**config.mk**
```make
export PLATFORM = asap7
export DESIGN_NAME = part_buf_sequencer_flat
export DESIGN_NICKNAME = d
export VERILOG_FILES = /design/src/rtl/part_buf_sequencer_if.sv /design/src/rtl/part_buf_sequencer.sv /design/src/flat_wrapper.sv
export SDC_FILE = /design/constraint.sdc
export NUM_CORES = 1
export LEC_CHECK = 0
export ABC_AREA = 1
export BUFFER_PORTS_ARGS = -buffer_cell BUFx4_ASAP7_75t_R
export CAP_MARGIN = 25
export CELL_PAD_IN_SITES_DETAIL_PLACEMENT = 0
export CELL_PAD_IN_SITES_GLOBAL_PLACEMENT = 1
export CORE_AREA = 1 1 14 7.8
export CORNER = TC
export DETAILED_ROUTE_END_ITERATION = 10
export DIE_AREA = 0 0 15 8.8
export PLACE_DENSITY_LB_ADDON = 0.1
export SLEW_MARGIN = 10
export SYNTH_ARGS = -nofsm -noshare
export SYNTH_HDL_FRONTEND = slang
export SYNTH_SLANG_ARGS = --single-unit
```
**constraint.sdc**
```tcl
# times in ps, capacitances in fF
create_clock -name clk -period 460 [get_ports clk]
set_input_delay 23 -clock clk [delete_from_list [all_inputs] [get_ports clk]]
set_output_delay 23 -clock clk [all_outputs]
set_load 0.5 [all_outputs]
```
**src/rtl/part_buf_sequencer_if.sv**
```systemverilog
// Handshake bundle between a wide producer, the part buffer sequencer and a narrow consumer.
// slave is the sequencer side; master is the producer/consumer side.
interface part_buf_sequencer_if #(
    parameter int DATA_W    = 32,
    parameter int NUM_PARTS = 4
);
    localparam int PART_W = DATA_W / NUM_PARTS;
    localparam int CNT_W  = (NUM_PARTS > 1) ? $clog2(NUM_PARTS) : 1;

    logic              in_valid;
    logic              in_ready;
    logic [DATA_W-1:0] in_data;
    logic              out_valid;
    logic              out_ready;
    logic [PART_W-1:0] out_data;
    logic [CNT_W-1:0]  out_idx;
    logic              out_last;
    logic              abort;
    logic              busy;

    modport master (
        output in_valid, in_data, out_ready, abort,
        input  in_ready, out_valid, out_data, out_idx, out_last, busy
    );

    modport slave (
        input  in_valid, in_data, out_ready, abort,
        output in_ready, out_valid, out_data, out_idx, out_last, busy
    );
endinterface

```
**src/rtl/part_buf_sequencer.sv**
```systemverilog
// Latches one DATA_W word and streams it out as NUM_PARTS slices of DATA_W/NUM_PARTS bits.
// Define PART_BUF_MSB_FIRST_EN to emit the most significant slice first.
module part_buf_sequencer #(
    parameter int DATA_W    = 32,
    parameter int NUM_PARTS = 4
) (
    input  logic                  clk,
    input  logic                  rst,
    part_buf_sequencer_if.slave   bus
);
    localparam int PART_W = DATA_W / NUM_PARTS;
    localparam int CNT_W  = (NUM_PARTS > 1) ? $clog2(NUM_PARTS) : 1;
    localparam logic [CNT_W-1:0] LAST_IDX = CNT_W'(NUM_PARTS - 1);

    if (NUM_PARTS < 1) begin : g_bad_num_parts
        $error("part_buf_sequencer: NUM_PARTS must be at least 1");
    end else if ((DATA_W % NUM_PARTS) != 0) begin : g_bad_data_w
        $error("part_buf_sequencer: DATA_W must be a multiple of NUM_PARTS");
    end

    typedef enum logic {IDLE, SEND} state_t;

    state_t            state_q, state_d;
    logic [DATA_W-1:0] data_buf_q, data_buf_d;
    logic [CNT_W-1:0]  idx_q, idx_d;

    logic sending;
    logic last_part;
    logic in_ready_c;
    logic in_fire;
    logic out_fire;
    int   shamt;

    always_comb begin
        sending    = (state_q == SEND);
        last_part  = sending && (idx_q == LAST_IDX);
        in_ready_c = !rst && !bus.abort && (!sending || (last_part && bus.out_ready));
        in_fire    = bus.in_valid && in_ready_c;
        out_fire   = sending && bus.out_ready;
`ifdef PART_BUF_MSB_FIRST_EN
        shamt = (DATA_W - PART_W) - int'(idx_q) * PART_W;
`else
        shamt = int'(idx_q) * PART_W;
`endif
        bus.in_ready  = in_ready_c;
        bus.out_valid = sending;
        bus.busy      = sending;
        bus.out_last  = last_part;
        bus.out_idx   = idx_q;
        bus.out_data  = PART_W'(data_buf_q >> shamt);
    end

    // Abort overrides any handshake; a part delivered in the abort cycle is simply not followed by more.
    always_comb begin
        state_d    = state_q;
        data_buf_d = data_buf_q;
        idx_d      = idx_q;
        if (bus.abort) begin
            state_d = IDLE;
            idx_d   = '0;
        end else if (!sending) begin
            if (in_fire) begin
                data_buf_d = bus.in_data;
                idx_d      = '0;
                state_d    = SEND;
            end
        end else if (out_fire) begin
            if (!last_part) begin
                idx_d = idx_q + CNT_W'(1);
            end else if (in_fire) begin
                data_buf_d = bus.in_data;
                idx_d      = '0;
            end else begin
                state_d = IDLE;
                idx_d   = '0;
            end
        end
    end

    always_ff @(posedge clk) begin
        if (rst) begin
            state_q    <= IDLE;
            data_buf_q <= '0;
            idx_q      <= '0;
        end else begin
            state_q    <= state_d;
            data_buf_q <= data_buf_d;
            idx_q      <= idx_d;
        end
    end
endmodule

```
**src/flat_wrapper.sv**
```systemverilog
// flat-port wrapper written by rule: the top's interface ports become plain ports
module part_buf_sequencer_flat 
#(
    parameter int DATA_W    = 32,
    parameter int NUM_PARTS = 4
)
  (clk, rst, bus_in_valid, bus_in_data, bus_out_ready, bus_abort, bus_in_ready, bus_out_valid, bus_out_data, bus_out_idx, bus_out_last, bus_busy);
  part_buf_sequencer_if #(.DATA_W(DATA_W), .NUM_PARTS(NUM_PARTS)) bus_i ();
  input  logic clk;
  input  logic rst;
  input wire logic [$bits(bus_i.in_valid)-1:0] bus_in_valid;
  input wire logic [$bits(bus_i.in_data)-1:0] bus_in_data;
  input wire logic [$bits(bus_i.out_ready)-1:0] bus_out_ready;
  input wire logic [$bits(bus_i.abort)-1:0] bus_abort;
  output wire logic [$bits(bus_i.in_ready)-1:0] bus_in_ready;
  output wire logic [$bits(bus_i.out_valid)-1:0] bus_out_valid;
  output wire logic [$bits(bus_i.out_data)-1:0] bus_out_data;
  output wire logic [$bits(bus_i.out_idx)-1:0] bus_out_idx;
  output wire logic [$bits(bus_i.out_last)-1:0] bus_out_last;
  output wire logic [$bits(bus_i.busy)-1:0] bus_busy;
  assign bus_i.in_valid = bus_in_valid;
  assign bus_i.in_data = bus_in_data;
  assign bus_i.out_ready = bus_out_ready;
  assign bus_i.abort = bus_abort;
  assign bus_in_ready = bus_i.in_ready;
  assign bus_out_valid = bus_i.out_valid;
  assign bus_out_data = bus_i.out_data;
  assign bus_out_idx = bus_i.out_idx;
  assign bus_out_last = bus_i.out_last;
  assign bus_busy = bus_i.busy;
  part_buf_sequencer #(.DATA_W(DATA_W), .NUM_PARTS(NUM_PARTS)) u_core (.clk(clk), .rst(rst), .bus(bus_i));
endmodule
```
**asap7_excerpts/config.mk**
```make
# Some lines of asap7/config.mk
# The design's config.mk overrides what is set with ?=.
export DONT_USE_CELLS          = *x1p*_ASAP7* *xp*_ASAP7*
export DONT_USE_CELLS          += SDF* ICG*
export IO_PLACER_H             ?= M4
export IO_PLACER_V             ?= M5
export PLACE_DENSITY ?= 0.60
export MIN_ROUTING_LAYER       ?= M2
export MIN_CLK_ROUTING_LAYER   ?= M4
export MAX_ROUTING_LAYER       ?= M7
```
**asap7_excerpts/tech.lef**
```lef
# Some lines of asap7/lef/asap7_tech_1x_201209.lef
LAYER M1
  TYPE ROUTING ;
  DIRECTION VERTICAL ;
  PITCH 0.036 ;
  WIDTH 0.018 ;
END M1
LAYER M2
  TYPE ROUTING ;
  DIRECTION HORIZONTAL ;
  WIDTH 0.018 ;
  PITCH 0.045 0.036 ;
END M2
LAYER M3
  TYPE ROUTING ;
  DIRECTION VERTICAL ;
  PITCH 0.036 ;
  WIDTH 0.018 ;
END M3
LAYER M4
  TYPE ROUTING ;
  DIRECTION HORIZONTAL ;
  PITCH 0.048 ;
  WIDTH 0.024 ;
END M4
LAYER M5
  TYPE ROUTING ;
  DIRECTION VERTICAL ;
  PITCH 0.048 ;
  WIDTH 0.024 ;
END M5
LAYER M6
  TYPE ROUTING ;
  DIRECTION HORIZONTAL ;
  PITCH 0.064 ;
  WIDTH 0.032 ;
END M6
LAYER M7
  TYPE ROUTING ;
  DIRECTION VERTICAL ;
  PITCH 0.064 ;
  WIDTH 0.032 ;
  TYPE ROUTING ;
  DIRECTION VERTICAL ;
END M7
# Some lines of asap7/lef/asap7sc7p5t_28_R_1x_220121a.lef
SITE asap7sc7p5t
  CLASS CORE ;
  SIZE 0.054 BY 0.270 ;
END asap7sc7p5t
```
**asap7_excerpts/setRC.tcl**
```tcl
# Some lines of asap7/setRC.tcl
# kohm/um and fF/um, for estimates until the routed wires are extracted.
set_layer_rc -layer M2 -resistance 4.62311E-02 -capacitance 1.84542E-01
set_layer_rc -layer M3 -resistance 3.63251E-02 -capacitance 1.53955E-01
set_layer_rc -layer M4 -resistance 2.03083E-02 -capacitance 1.89434E-01
set_layer_rc -layer M5 -resistance 1.93005E-02 -capacitance 1.71593E-01
set_layer_rc -layer M6 -resistance 1.18619E-02 -capacitance 1.76146E-01
set_layer_rc -layer M7 -resistance 1.25311E-02 -capacitance 1.47030E-01
set_wire_rc -signal -resistance 3.23151E-02 -capacitance 1.73323E-01
set_wire_rc -clock -resistance 5.13971E-02 -capacitance 1.44549E-01
```
**asap7_excerpts/cells.lib**
```liberty
/* An excerpt, not the whole library; the values are those that the flow read. It holds, for a
   selection of cell families, the type with the most total area after synthesis of run 1. Some
   cells of the worst setup path after layout of run 1 are included. Some of that path's arcs have
   their delay table, with only the index points near the path's slews and loads. Where several
   tables fit an arc's edges, the slowest sets its delay; tables that set no delay on this path are
   left out. All files have the units and conditions of the first. Everything else is left out. */
/* asap7/lib/NLDM/asap7sc7p5t_AO_RVT_TT_nldm_211120.lib.gz */
library (asap7sc7p5t_AO_RVT_TT_nldm_211120) {
  delay_model : table_lookup;
  capacitive_load_unit (1,ff);
  leakage_power_unit : "1pW";
  time_unit : "1ps";
  voltage_unit : "1V";
  nom_temperature : 25;
  nom_voltage : 0.7;
  operating_conditions (PVT_0P7V_25C) {
    process : 1;
    temperature : 25;
    voltage : 0.7;
  }
  lu_table_template (delay_template_7x7_x1) {
    variable_1 : input_net_transition;
    variable_2 : total_output_net_capacitance;
  }
  cell (AO21x1_ASAP7_75t_R) {
    area : 0.08748;
    leakage_power () {
      value : 121.333;
    }
    pin (Y) {
      direction : output;
      function : "(A1 * A2) + (B)";
      timing () {
        related_pin : "A1";
        timing_sense : positive_unate;
        timing_type : combinational;
        cell_fall (delay_template_7x7_x1) {
          index_1 ("80, 160");
          index_2 ("0.72, 1.44");
          values ( \
            "37.4254, 40.6912", \
            "47.9508, 51.4268" \
          );
        }
      }
      timing () {
        related_pin : "B";
        timing_sense : positive_unate;
        timing_type : combinational;
        when : "(!A1 * A2)";
        cell_fall (delay_template_7x7_x1) {
          index_1 ("10, 20, 40");
          index_2 ("0.72, 1.44");
          values ( \
            "22.0584, 25.1099", \
            "24.6174, 27.6486", \
            "28.9417, 32.0751" \
          );
        }
      }
    }
    pin (A1) {
      direction : input;
      capacitance : 0.556025;
      rise_capacitance : 0.556025;
      fall_capacitance : 0.547479;
    }
    pin (A2) {
      direction : input;
      capacitance : 0.57002;
      rise_capacitance : 0.57002;
      fall_capacitance : 0.56961;
    }
    pin (B) {
      direction : input;
      capacitance : 0.570737;
      rise_capacitance : 0.56451;
      fall_capacitance : 0.570737;
    }
  }
}
/* asap7/lib/NLDM/asap7sc7p5t_INVBUF_RVT_TT_nldm_220122.lib.gz */
library (asap7sc7p5t_INVBUF_RVT_TT_nldm_211120) {
  lu_table_template (delay_template_7x7_x1) {
    variable_1 : input_net_transition;
    variable_2 : total_output_net_capacitance;
  }
  cell (BUFx12f_ASAP7_75t_R) {
    area : 0.26244;
    leakage_power () {
      value : 818.545;
    }
    pin (Y) {
      direction : output;
      function : "A";
    }
    pin (A) {
      direction : input;
      capacitance : 2.34288;
      rise_capacitance : 2.34288;
      fall_capacitance : 2.34141;
    }
  }
  cell (BUFx3_ASAP7_75t_R) {
    area : 0.08748;
    pin (Y) {
      direction : output;
      function : "A";
      timing () {
        related_pin : "A";
        timing_sense : positive_unate;
        timing_type : combinational;
        cell_rise (delay_template_7x7_x1) {
          index_1 ("20, 40, 80");
          index_2 ("5.76, 11.52");
          values ( \
            "26.961, 34.7612", \
            "32.3295, 40.228", \
            "39.5581, 47.4627" \
          );
        }
      }
    }
    pin (A) {
      direction : input;
      capacitance : 0.62959;
      rise_capacitance : 0.62959;
      fall_capacitance : 0.629566;
    }
  }
  cell (BUFx4_ASAP7_75t_R) {
    area : 0.10206;
    pin (Y) {
      direction : output;
      function : "A";
      timing () {
        related_pin : "A";
        timing_sense : positive_unate;
        timing_type : combinational;
        cell_rise (delay_template_7x7_x1) {
          index_1 ("10, 20");
          index_2 ("2.88, 5.76");
          values ( \
            "25.4088, 29.4016", \
            "28.9771, 32.7854" \
          );
        }
      }
    }
    pin (A) {
      direction : input;
      capacitance : 0.538751;
      rise_capacitance : 0.538751;
      fall_capacitance : 0.538594;
    }
  }
  cell (INVx1_ASAP7_75t_R) {
    area : 0.04374;
    pin (Y) {
      direction : output;
      function : "!A";
      timing () {
        related_pin : "A";
        timing_sense : negative_unate;
        timing_type : combinational;
        cell_fall (delay_template_7x7_x1) {
          index_1 ("10, 20, 40");
          index_2 ("11.52, 23.04, 46.08");
          values ( \
            "42.761, 80.0613, 154.617", \
            "46.399, 83.5346, 158.105", \
            "53.655, 90.7296, 165.181" \
          );
        }
      }
    }
    pin (A) {
      direction : input;
      capacitance : 0.619928;
      rise_capacitance : 0.619928;
      fall_capacitance : 0.619647;
    }
  }
}
/* asap7/lib/NLDM/asap7sc7p5t_SEQ_RVT_TT_nldm_220123.lib */
library (asap7sc7p5t_SEQ_RVT_TT_nldm_220123) {
  lu_table_template (delay_template_7x7) {
    variable_1 : input_net_transition;
    variable_2 : total_output_net_capacitance;
  }
  cell (DFFHQNx1_ASAP7_75t_R) {
    area : 0.2916;
    leakage_power () {
      value : 229.737;
    }
    pin (QN) {
      direction : output;
      function : "IQN";
      timing () {
        related_pin : "CLK";
        timing_sense : non_unate;
        timing_type : rising_edge;
        cell_rise (delay_template_7x7) {
          index_1 ("10, 20, 40, 80");
          index_2 ("5.76, 11.52, 23.04");
          values ( \
            "74.7336, 98.3684, 144.016", \
            "77.9935, 101.628, 147.28", \
            "83.3979, 107.046, 152.682", \
            "90.8352, 114.478, 160.117" \
          );
        }
      }
    }
    pin (CLK) {
      direction : input;
      capacitance : 0.474736;
      rise_capacitance : 0.474467;
      fall_capacitance : 0.474736;
    }
    pin (D) {
      direction : input;
      capacitance : 0.558822;
      rise_capacitance : 0.558822;
      fall_capacitance : 0.555706;
    }
    ff (IQN,IQNN) {
      clocked_on : "CLK";
      next_state : "!D";
    }
  }
}
/* asap7/lib/NLDM/asap7sc7p5t_SIMPLE_RVT_TT_nldm_211120.lib.gz */
library (asap7sc7p5t_SIMPLE_RVT_TT_nldm_211120) {
  lu_table_template (delay_template_7x7_x1) {
    variable_1 : input_net_transition;
    variable_2 : total_output_net_capacitance;
  }
  cell (NAND2x1_ASAP7_75t_R) {
    area : 0.08748;
    pin (Y) {
      direction : output;
      function : "(!A) + (!B)";
      timing () {
        related_pin : "B";
        timing_sense : negative_unate;
        timing_type : combinational;
        cell_rise (delay_template_7x7_x1) {
          index_1 ("10, 20, 40");
          index_2 ("0.72, 1.44");
          values ( \
            "10.162, 13.1686", \
            "13.3084, 16.7799", \
            "17.7759, 22.5123" \
          );
        }
      }
    }
    pin (A) {
      direction : input;
      capacitance : 0.990183;
      rise_capacitance : 0.990183;
      fall_capacitance : 0.953971;
    }
    pin (B) {
      direction : input;
      capacitance : 0.990331;
      rise_capacitance : 0.988843;
      fall_capacitance : 0.990331;
    }
  }
  cell (NAND2x2_ASAP7_75t_R) {
    area : 0.1458;
    leakage_power () {
      value : 182.471;
    }
    pin (Y) {
      direction : output;
      function : "(!A) + (!B)";
    }
    pin (A) {
      direction : input;
      capacitance : 1.92205;
      rise_capacitance : 1.92205;
      fall_capacitance : 1.84754;
    }
    pin (B) {
      direction : input;
      capacitance : 2.03952;
      rise_capacitance : 2.03814;
      fall_capacitance : 2.03952;
    }
  }
}
```
Use of the excerpt's cells after synthesis of run 1
{"cell": "DFFHQNx1", "count": 35, "area_um2": 10.206}
{"cell": "AO21x1", "count": 65, "area_um2": 5.686}
{"cell": "NAND2x2", "count": 20, "area_um2": 2.916}
{"cell": "NAND2x1", "count": 21, "area_um2": 1.837}
{"cell": "BUFx12f", "count": 3, "area_um2": 0.787}
{"cell": "BUFx3", "count": 3, "area_um2": 0.262}
{"cell": "INVx1", "count": 3, "area_um2": 0.131}
{"cell": "other types (12)", "count": 64, "area_um2": 7.246}
{"cell": "all cells", "count": 214, "area_um2": 29.073}

Worst setup path after layout of run 1, arc by arc
Extracted parasitics: loads include the wires, and delays are computed at the effective capacitance, not at the whole load.
{"block": "layout_launch", "path_type": "register to output", "launch_clk_at_ps": 54.4}
{"cell": "DFFHQNx1", "arc": "CLK -> QN", "edge_in_out": "rise -> rise", "wire_delay_in_ps": 0.0, "input_transition_ps": 20.4, "fanout": 8, "output_load_fF": 6.42, "arc_delay_ps": 80.6, "t_out_ps": 135.0}
{"cell": "BUFx3", "arc": "A -> Y", "edge_in_out": "rise -> rise", "wire_delay_in_ps": 0.3, "input_transition_ps": 68.1, "fanout": 13, "output_load_fF": 9.62, "arc_delay_ps": 41.6, "t_out_ps": 176.9}
{"cell": "INVx1", "arc": "A -> Y", "edge_in_out": "rise -> fall", "wire_delay_in_ps": 1.9, "input_transition_ps": 35.9, "fanout": 18, "output_load_fF": 13.60, "arc_delay_ps": 57.8, "t_out_ps": 236.6}
{"cell": "AO21x1", "arc": "A1 -> Y", "edge_in_out": "fall -> fall", "wire_delay_in_ps": 0.9, "input_transition_ps": 101.3, "fanout": 1, "output_load_fF": 0.69, "arc_delay_ps": 40.1, "t_out_ps": 277.6}
{"cell": "AO21x1", "arc": "B -> Y", "edge_in_out": "fall -> fall", "wire_delay_in_ps": 0.1, "input_transition_ps": 11.9, "fanout": 1, "output_load_fF": 1.33, "arc_delay_ps": 25.1, "t_out_ps": 302.7}
{"cell": "NAND2x1", "arc": "B -> Y", "edge_in_out": "fall -> rise", "wire_delay_in_ps": 0.1, "input_transition_ps": 14.3, "fanout": 1, "output_load_fF": 0.83, "arc_delay_ps": 12.0, "t_out_ps": 314.8}
{"cell": "BUFx4", "arc": "A -> Y", "edge_in_out": "rise -> rise", "wire_delay_in_ps": 0.1, "input_transition_ps": 14.9, "fanout": 1, "output_load_fF": 0.66, "arc_delay_ps": 24.2, "t_out_ps": 339.1}
{"block": "layout_capture", "arrival_ps": 339.1, "required_ps": 437.0, "setup_slack_ps": 97.9}

==> metrics.yaml, run 1 <==
worstHoldPathType: "in -> reg"
finalCritPeriodShare_pct: 78.7
skew_ps: 2.44
dpl-instance-area_um2: 33.6
ys_types: 19
yosysSeqAreaShare_pct: 35.1
layout_min_cycle_time_ps: 362
hold_ws_ps: 8.11
final_area_um2: 36.5
fp.coreArea_um2: 84.0
num_io_pins: 51
max_freq_ghz: 2.76
grt_max_degree: 36
crit_top_cell: "AO21x1"
worstMarginPinSlew_ps: 129
layout.cells.non_filler: 333
maxSlewViolCount: 0
diodes: 0
vdd_ir_drop_max_v: 0.00128
post_drt_via_cell_ratio: 6.32
nets: 323
cts_setup_buffers: 0
grt_setup_unrepaired: "no"
grt_pass1_vias: 2283
routabilityCongestion: 0.516
die_y_um: 8.80
cp-start-kind: "flop"
wl_m2_um: 272
wl_per_cell_um: 1.89
cp_cell_sequence: "BUFx3, INVx1, AO21x1, AO21x1, NAND2x1, BUFx4"
grt.total_usage_pct: 6.26
p_per_area_nw_per_um2: 5040
drt_iter0_drc: 64
crit_buf_inv: 3
worstPathMaxFanout: 18
setup_violations: 0
synth_area_um2: 29.1
rows: 24
wl_m3_um: 275
crit_slowest_cell: "DFFHQNx1"
cts-root-buf: "BUFx4"
synthCells: 214
wl_um: 630
p_leak_nw: 35.0
fin_util_pct: 43.5
hpwl_um: 444
grt.overflow.total: 0
synth_most_common_cell: "AO21x1"
ys_seq_elements: 35
die_x_um: 15
synth.avg_cell_area_um2: 0.136
die-area_um2: 132
finalHoldViolCount: 0
yosys_warnings: 1
ys_async_sr_fraction_pct: 0
synth-main-ff-cell: "DFFHQNx1"
cp_data_required_time_ps: 437
synth_area_leaders: "DFFHQNx1, AO21x1, AOI21x1"
clk_pin_slew_ps: 20
numCtsBuffers: 5
slowest_delay_ps: 81
dr.pass1.iters: 3
nFillCells: 454
cts_tree: "done"
grt_pass1_wl_um: 1030
clkLatencyLatePin_ps: 55
post-synth-top-area-cell: "DFFHQNx1"
dp.cells: 295
cts-htree-levels: 2
cts.sinks: 35
status: "finished clean"
crit_arrival_ps: 339
cp-end-kind: "primary output"
critPathKind: "reg -> out"
cts_buffer_depth: 2
crit_family: "buffers and inverters"
start_util_pct: 34.6
via_count: 2106
drtAntennaViolNets: 0
synth.top_cell.area_share_pct: 35.1
synth_nets: 251
fin_setup_tns_ps: 0
yosys-top-cells-count: "AO21x1, AOI21x1, DFFHQNx1"
dr_wl_m4_um: 45
maxCapViolCount: 0
relSlewSlack_pct: 59.6
drive_gt1_share_pct: 42.1
drc: 0
portBuffers: 50
area_delta_synth_final_pct: 25.6
==> cell type report <==
class / instances / area (µm²) / area share (%)
well taps: 48 / 1.40 / 3.83
repair buffers: 84 / 7.67 / 21.0
multi-input cells: 155 / 16.3 / 44.8
flip-flops and latches: 35 / 10.2 / 28.0
clock buffers: 6 / 0.583 / 1.60
inverters: 5 / 0.306 / 0.839
==> path summary, 6_finish.rpt <==
| path | start | to | slack, ps | depth (start not counted) |
|---|---|---|---|---|
| min | bus_abort | u_core.bus.out_idx[1] | 8 | 4 |
| max | u_core.bus.out_idx[0] | bus_out_data[2] | 98 | 6 |
| max reg2reg | u_core.bus.out_idx[1] | u_core.data_buf_q[6] | 146 | 6 |
| min reg2reg | u_core.data_buf_q[0] | u_core.data_buf_q[0] | 66 | 2 |
==> routing by layer <==
layer	GRT usage [%]	share of wire, %
M3	11.2	44
M7	0	0
M5	2.70	6.0
M4	2.54	7.1
M6	0	0
M2	14.2	43
==> through the flow <==
stage	power, mW	worst slack, ps
floorplan	0.121	230
global placement	0.133	139
detailed placement	0.133	141
CTS	0.186	92.6
global route	0.190	79.3
finish	0.184	97.9
==> cells in the final DEF (no fill, tap or decap) <==
cell type and n:
BUFx4 55, NOR2x1 2, BUFx2 33, OAI21x1 3, AND2x2 2, OR2x6 1, INVx2 1, NAND3x2 1
OA21x2 1, AOI21x1 36, NAND2x2 20, NOR2x2 3, BUFx6f 1, BUFx3 1, INVx1 3, NAND2x1 21
INVx6 1, DFFHQNx1 35, AO21x1 65
==> registers in the layout (all words and copies together) (netlist names) <==
name and count:
u_core.data_buf_q 32, u_core.bus.out_idx 2, u_core.bus.busy 1
==> timing repair <==
item / in CTS / in global routing
gates resized for setup: 0 / 0
endpoints found under the hold margin: 32 / 0
hold buffers: 32 / 0
==> cells by family after synthesis <==
kind of cell / after synthesis / synth area share (%)
buffers and inverters: 24 / 8.68
DFF: 35 / 35.1
AOI/OAI and AO/OA: 105 / 35.6
and+or+nand+nor: 50 / 20.7
==> power breakdown <==
part | switching (mW) | total (mW) | internal (mW)
Clock | 0.0288 | 0.0507 | 0.0219
Sequential | 0.00184 | 0.0955 | 0.0936
Combinational | 0.0185 | 0.0379 | 0.0194
==> tightest hold or removal path, stage by stage <==
cell	delay, ps
BUFx4	20
NOR2x2	15
OAI21x1	10
NOR2x1	8
(Power assumes the default switching activity.)
==> run 2: changes to the inputs <==
- clock period: 460 -> 295 ps (I/O delays scaled with it)
==> run 2 against run 1 <==
  * Combinational power rose by 60%
  * Die area did not move
  * Register-to-register slack got worse by 120 ps
  * Wire length rose by 0.16%
  * Critical endpoint is now bus_out_data[5]
  * Highest routed layer unchanged
==> metrics.yaml, run 2 (same netlist as run 1, synthesis figures left out) <==
wl_m3_um: 266  # was 275 µm
max_freq_ghz: 3.51
crit_slowest_cell: "DFFHQNx1"  # unchanged
cp_data_required_time_ps: 280  # was 437 ps
hpwl_um: 429  # was 444 µm
drc: 0  # unchanged
p_leak_nw: 37.4  # was 35.0 nW
grt_max_degree: 36  # unchanged
top_layer_used: "M5"  # unchanged
fin_util_pct: 45.2  # was 43.5%
critPathKind: "reg -> out"  # unchanged
maxCapViolCount: 0  # unchanged
start_util_pct: 34.6  # unchanged
fin_setup_tns_ps: 0  # unchanged
routabilityCongestion: 0.516  # about the same
drtAntennaViolNets: 0  # unchanged
cts-htree-levels: 2  # unchanged
wl_um: 631  # was 630 µm
cts.sinks: 35  # unchanged
worstHoldPathType: "in -> reg"  # unchanged
p_per_area_nw_per_um2: 8740  # was 5040 nW/µm²
rows: 24  # unchanged
cp-start-kind: "flop"  # unchanged
grt.overflow.total: 0  # unchanged
hold_ws_ps: 5.11  # was 8.11 ps
crit_arrival_ps: 270  # was 339 ps
regMostFlops: "u_core.data_buf_q"  # unchanged
crit_buf_inv: 3  # unchanged
clkLatencyLatePin_ps: 55  # about the same
portBuffers: 50  # unchanged
finalCritPeriodShare_pct: 96.5
grt_pass1_vias: 2157  # was 2283
wl_per_cell_um: 1.83  # was 1.89 µm
grt_pass1_wl_um: 1030  # about the same
layout_common_cells: "AO21x1, BUFx4, AOI21x1"  # unchanged
drt_iter0_drc: 29  # was 64
finalHoldViolCount: 0  # unchanged
grt_setup_unrepaired: "no"  # unchanged
worstMarginPinSlew_ps: 147  # was 129 ps
via_count: 2154  # was 2106
cp-end-kind: "primary output"  # unchanged
crit_family: "buffers and inverters"  # unchanged
nets: 333  # was 323
cp_cell_sequence: "BUFx3, INVx3, AO21x1, AO21x1, NAND2x1, BUFx4"  # was BUFx3, INVx1, AO21x1, AO21x1, NAND2x1, BUFx4
dr.pass1.iters: 3  # unchanged
worstPathMaxFanout: 10  # was 18
skew_ps: 2.88  # was 2.44 ps
diodes: 0  # unchanged
layout_min_cycle_time_ps: 285
dpl-instance-area_um2: 33.9  # was 33.6 µm²
final_common_cell: "AO21x1"  # unchanged
status: "finished clean"  # unchanged
setup_violations: 0  # unchanged
min_path_cells: 4  # unchanged
die_x_um: 15  # unchanged
grt.total_usage_pct: 6.15  # was 6.26%
fp.coreArea_um2: 84.0  # unchanged
setup_slack_ps: 10.3  # was 97.9 ps
dr_wl_m4_um: 41  # was 45 µm
final_area_um2: 37.9  # was 36.5 µm²
r2r_cells: 6  # unchanged
cp_num_cells: 6  # unchanged
cts_tree: "done"  # unchanged
largest_reg_flops: 32  # unchanged
die-area_um2: 132  # unchanged
die_y_um: 8.80  # unchanged
crit_top_cell: "AO21x1"  # unchanged
vdd_ir_drop_max_v: 0.00248  # was 0.00128 V
maxSlewViolCount: 0  # unchanged
clk_pin_slew_ps: 22  # was 20 ps
post_drt_via_cell_ratio: 6.24  # was 6.32
cts_buffer_depth: 2  # unchanged
slowest_delay_ps: 62  # was 81 ps
wl_m2_um: 288  # was 272 µm
drive_gt1_share_pct: 44.8  # was 42.1%
num_io_pins: 51  # unchanged
cts-root-buf: "BUFx4"  # unchanged
area_delta_synth_final_pct: 30.5  # was 25.6%
numCtsBuffers: 5  # unchanged
place_ws_ps: 41.4  # was 141 ps
relSlewSlack_pct: 54.1  # was 59.6%
==> run 2: cell types whose count changed in the layout (fill, tap and decap cells not counted), sizes merged <==
cell | before | now
BUF | 90 | 101
NOR2 | 5 | 6
==> run 2: worst reg2reg max path, stage by stage, from the launching register on <==
cell      delay [ps]
DFFHQNx1          62
BUFx3             23
NOR2x1            14
AOI21x1           35
NOR2x1            68
AO21x1            45
AOI21x1           13
==> run 2: worst paths after layout <==
path	start	endpoint	slack, ps
max	u_core.bus.out_idx[1]	bus_out_data[5]	10
min reg2reg	u_core.data_buf_q[0]	u_core.data_buf_q[0]	66
min	bus_in_data[14]	u_core.data_buf_q[14]	5
max reg2reg	u_core.bus.out_idx[1]	u_core.data_buf_q[31]	22
==> run 2: timing repair <==
item / CTS / global route
hold buffers: 33 / 1
endpoints found under the hold margin: 34 / 1
setup endpoints to repair: 9 / 5
pin swaps: 1 / 1
setup buffers: 0 / 3
resized for setup: 2 / 1
gates cloned: 1 / 0
==> run 2: where the power goes <==
group / internal (mW) / switching, mW
Sequential: 0.146 / 0.00272
Combinational: 0.0314 / 0.0293
Clock: 0.0730 / 0.0493
==> run 2: cell type report <==
class | count | area [µm²]
inverter | 5 | 0.335
timing repair buffer | 93 | 8.43
fill | 468 | 46.0
clock buffer | 8 | 1.12
multi-input combinational | 156 | 16.4
tap | 48 | 1.40
sequential | 35 | 10.2
==> run 2: through the flow <==
stage               cells  power (mW)
global route          345       0.341
detailed placement    299       0.208
finish                345       0.332
global placement      299       0.207
CTS                   341       0.333
floorplan             214       0.188
==> run 2: per-layer routing <==
metal  up-vias  GRT usage [%]
M1         887              -
M4          35           2.33
M2        1148           15.1
M5           0           2.29
M3          84           10.4
M6           0              0
M7           -              0
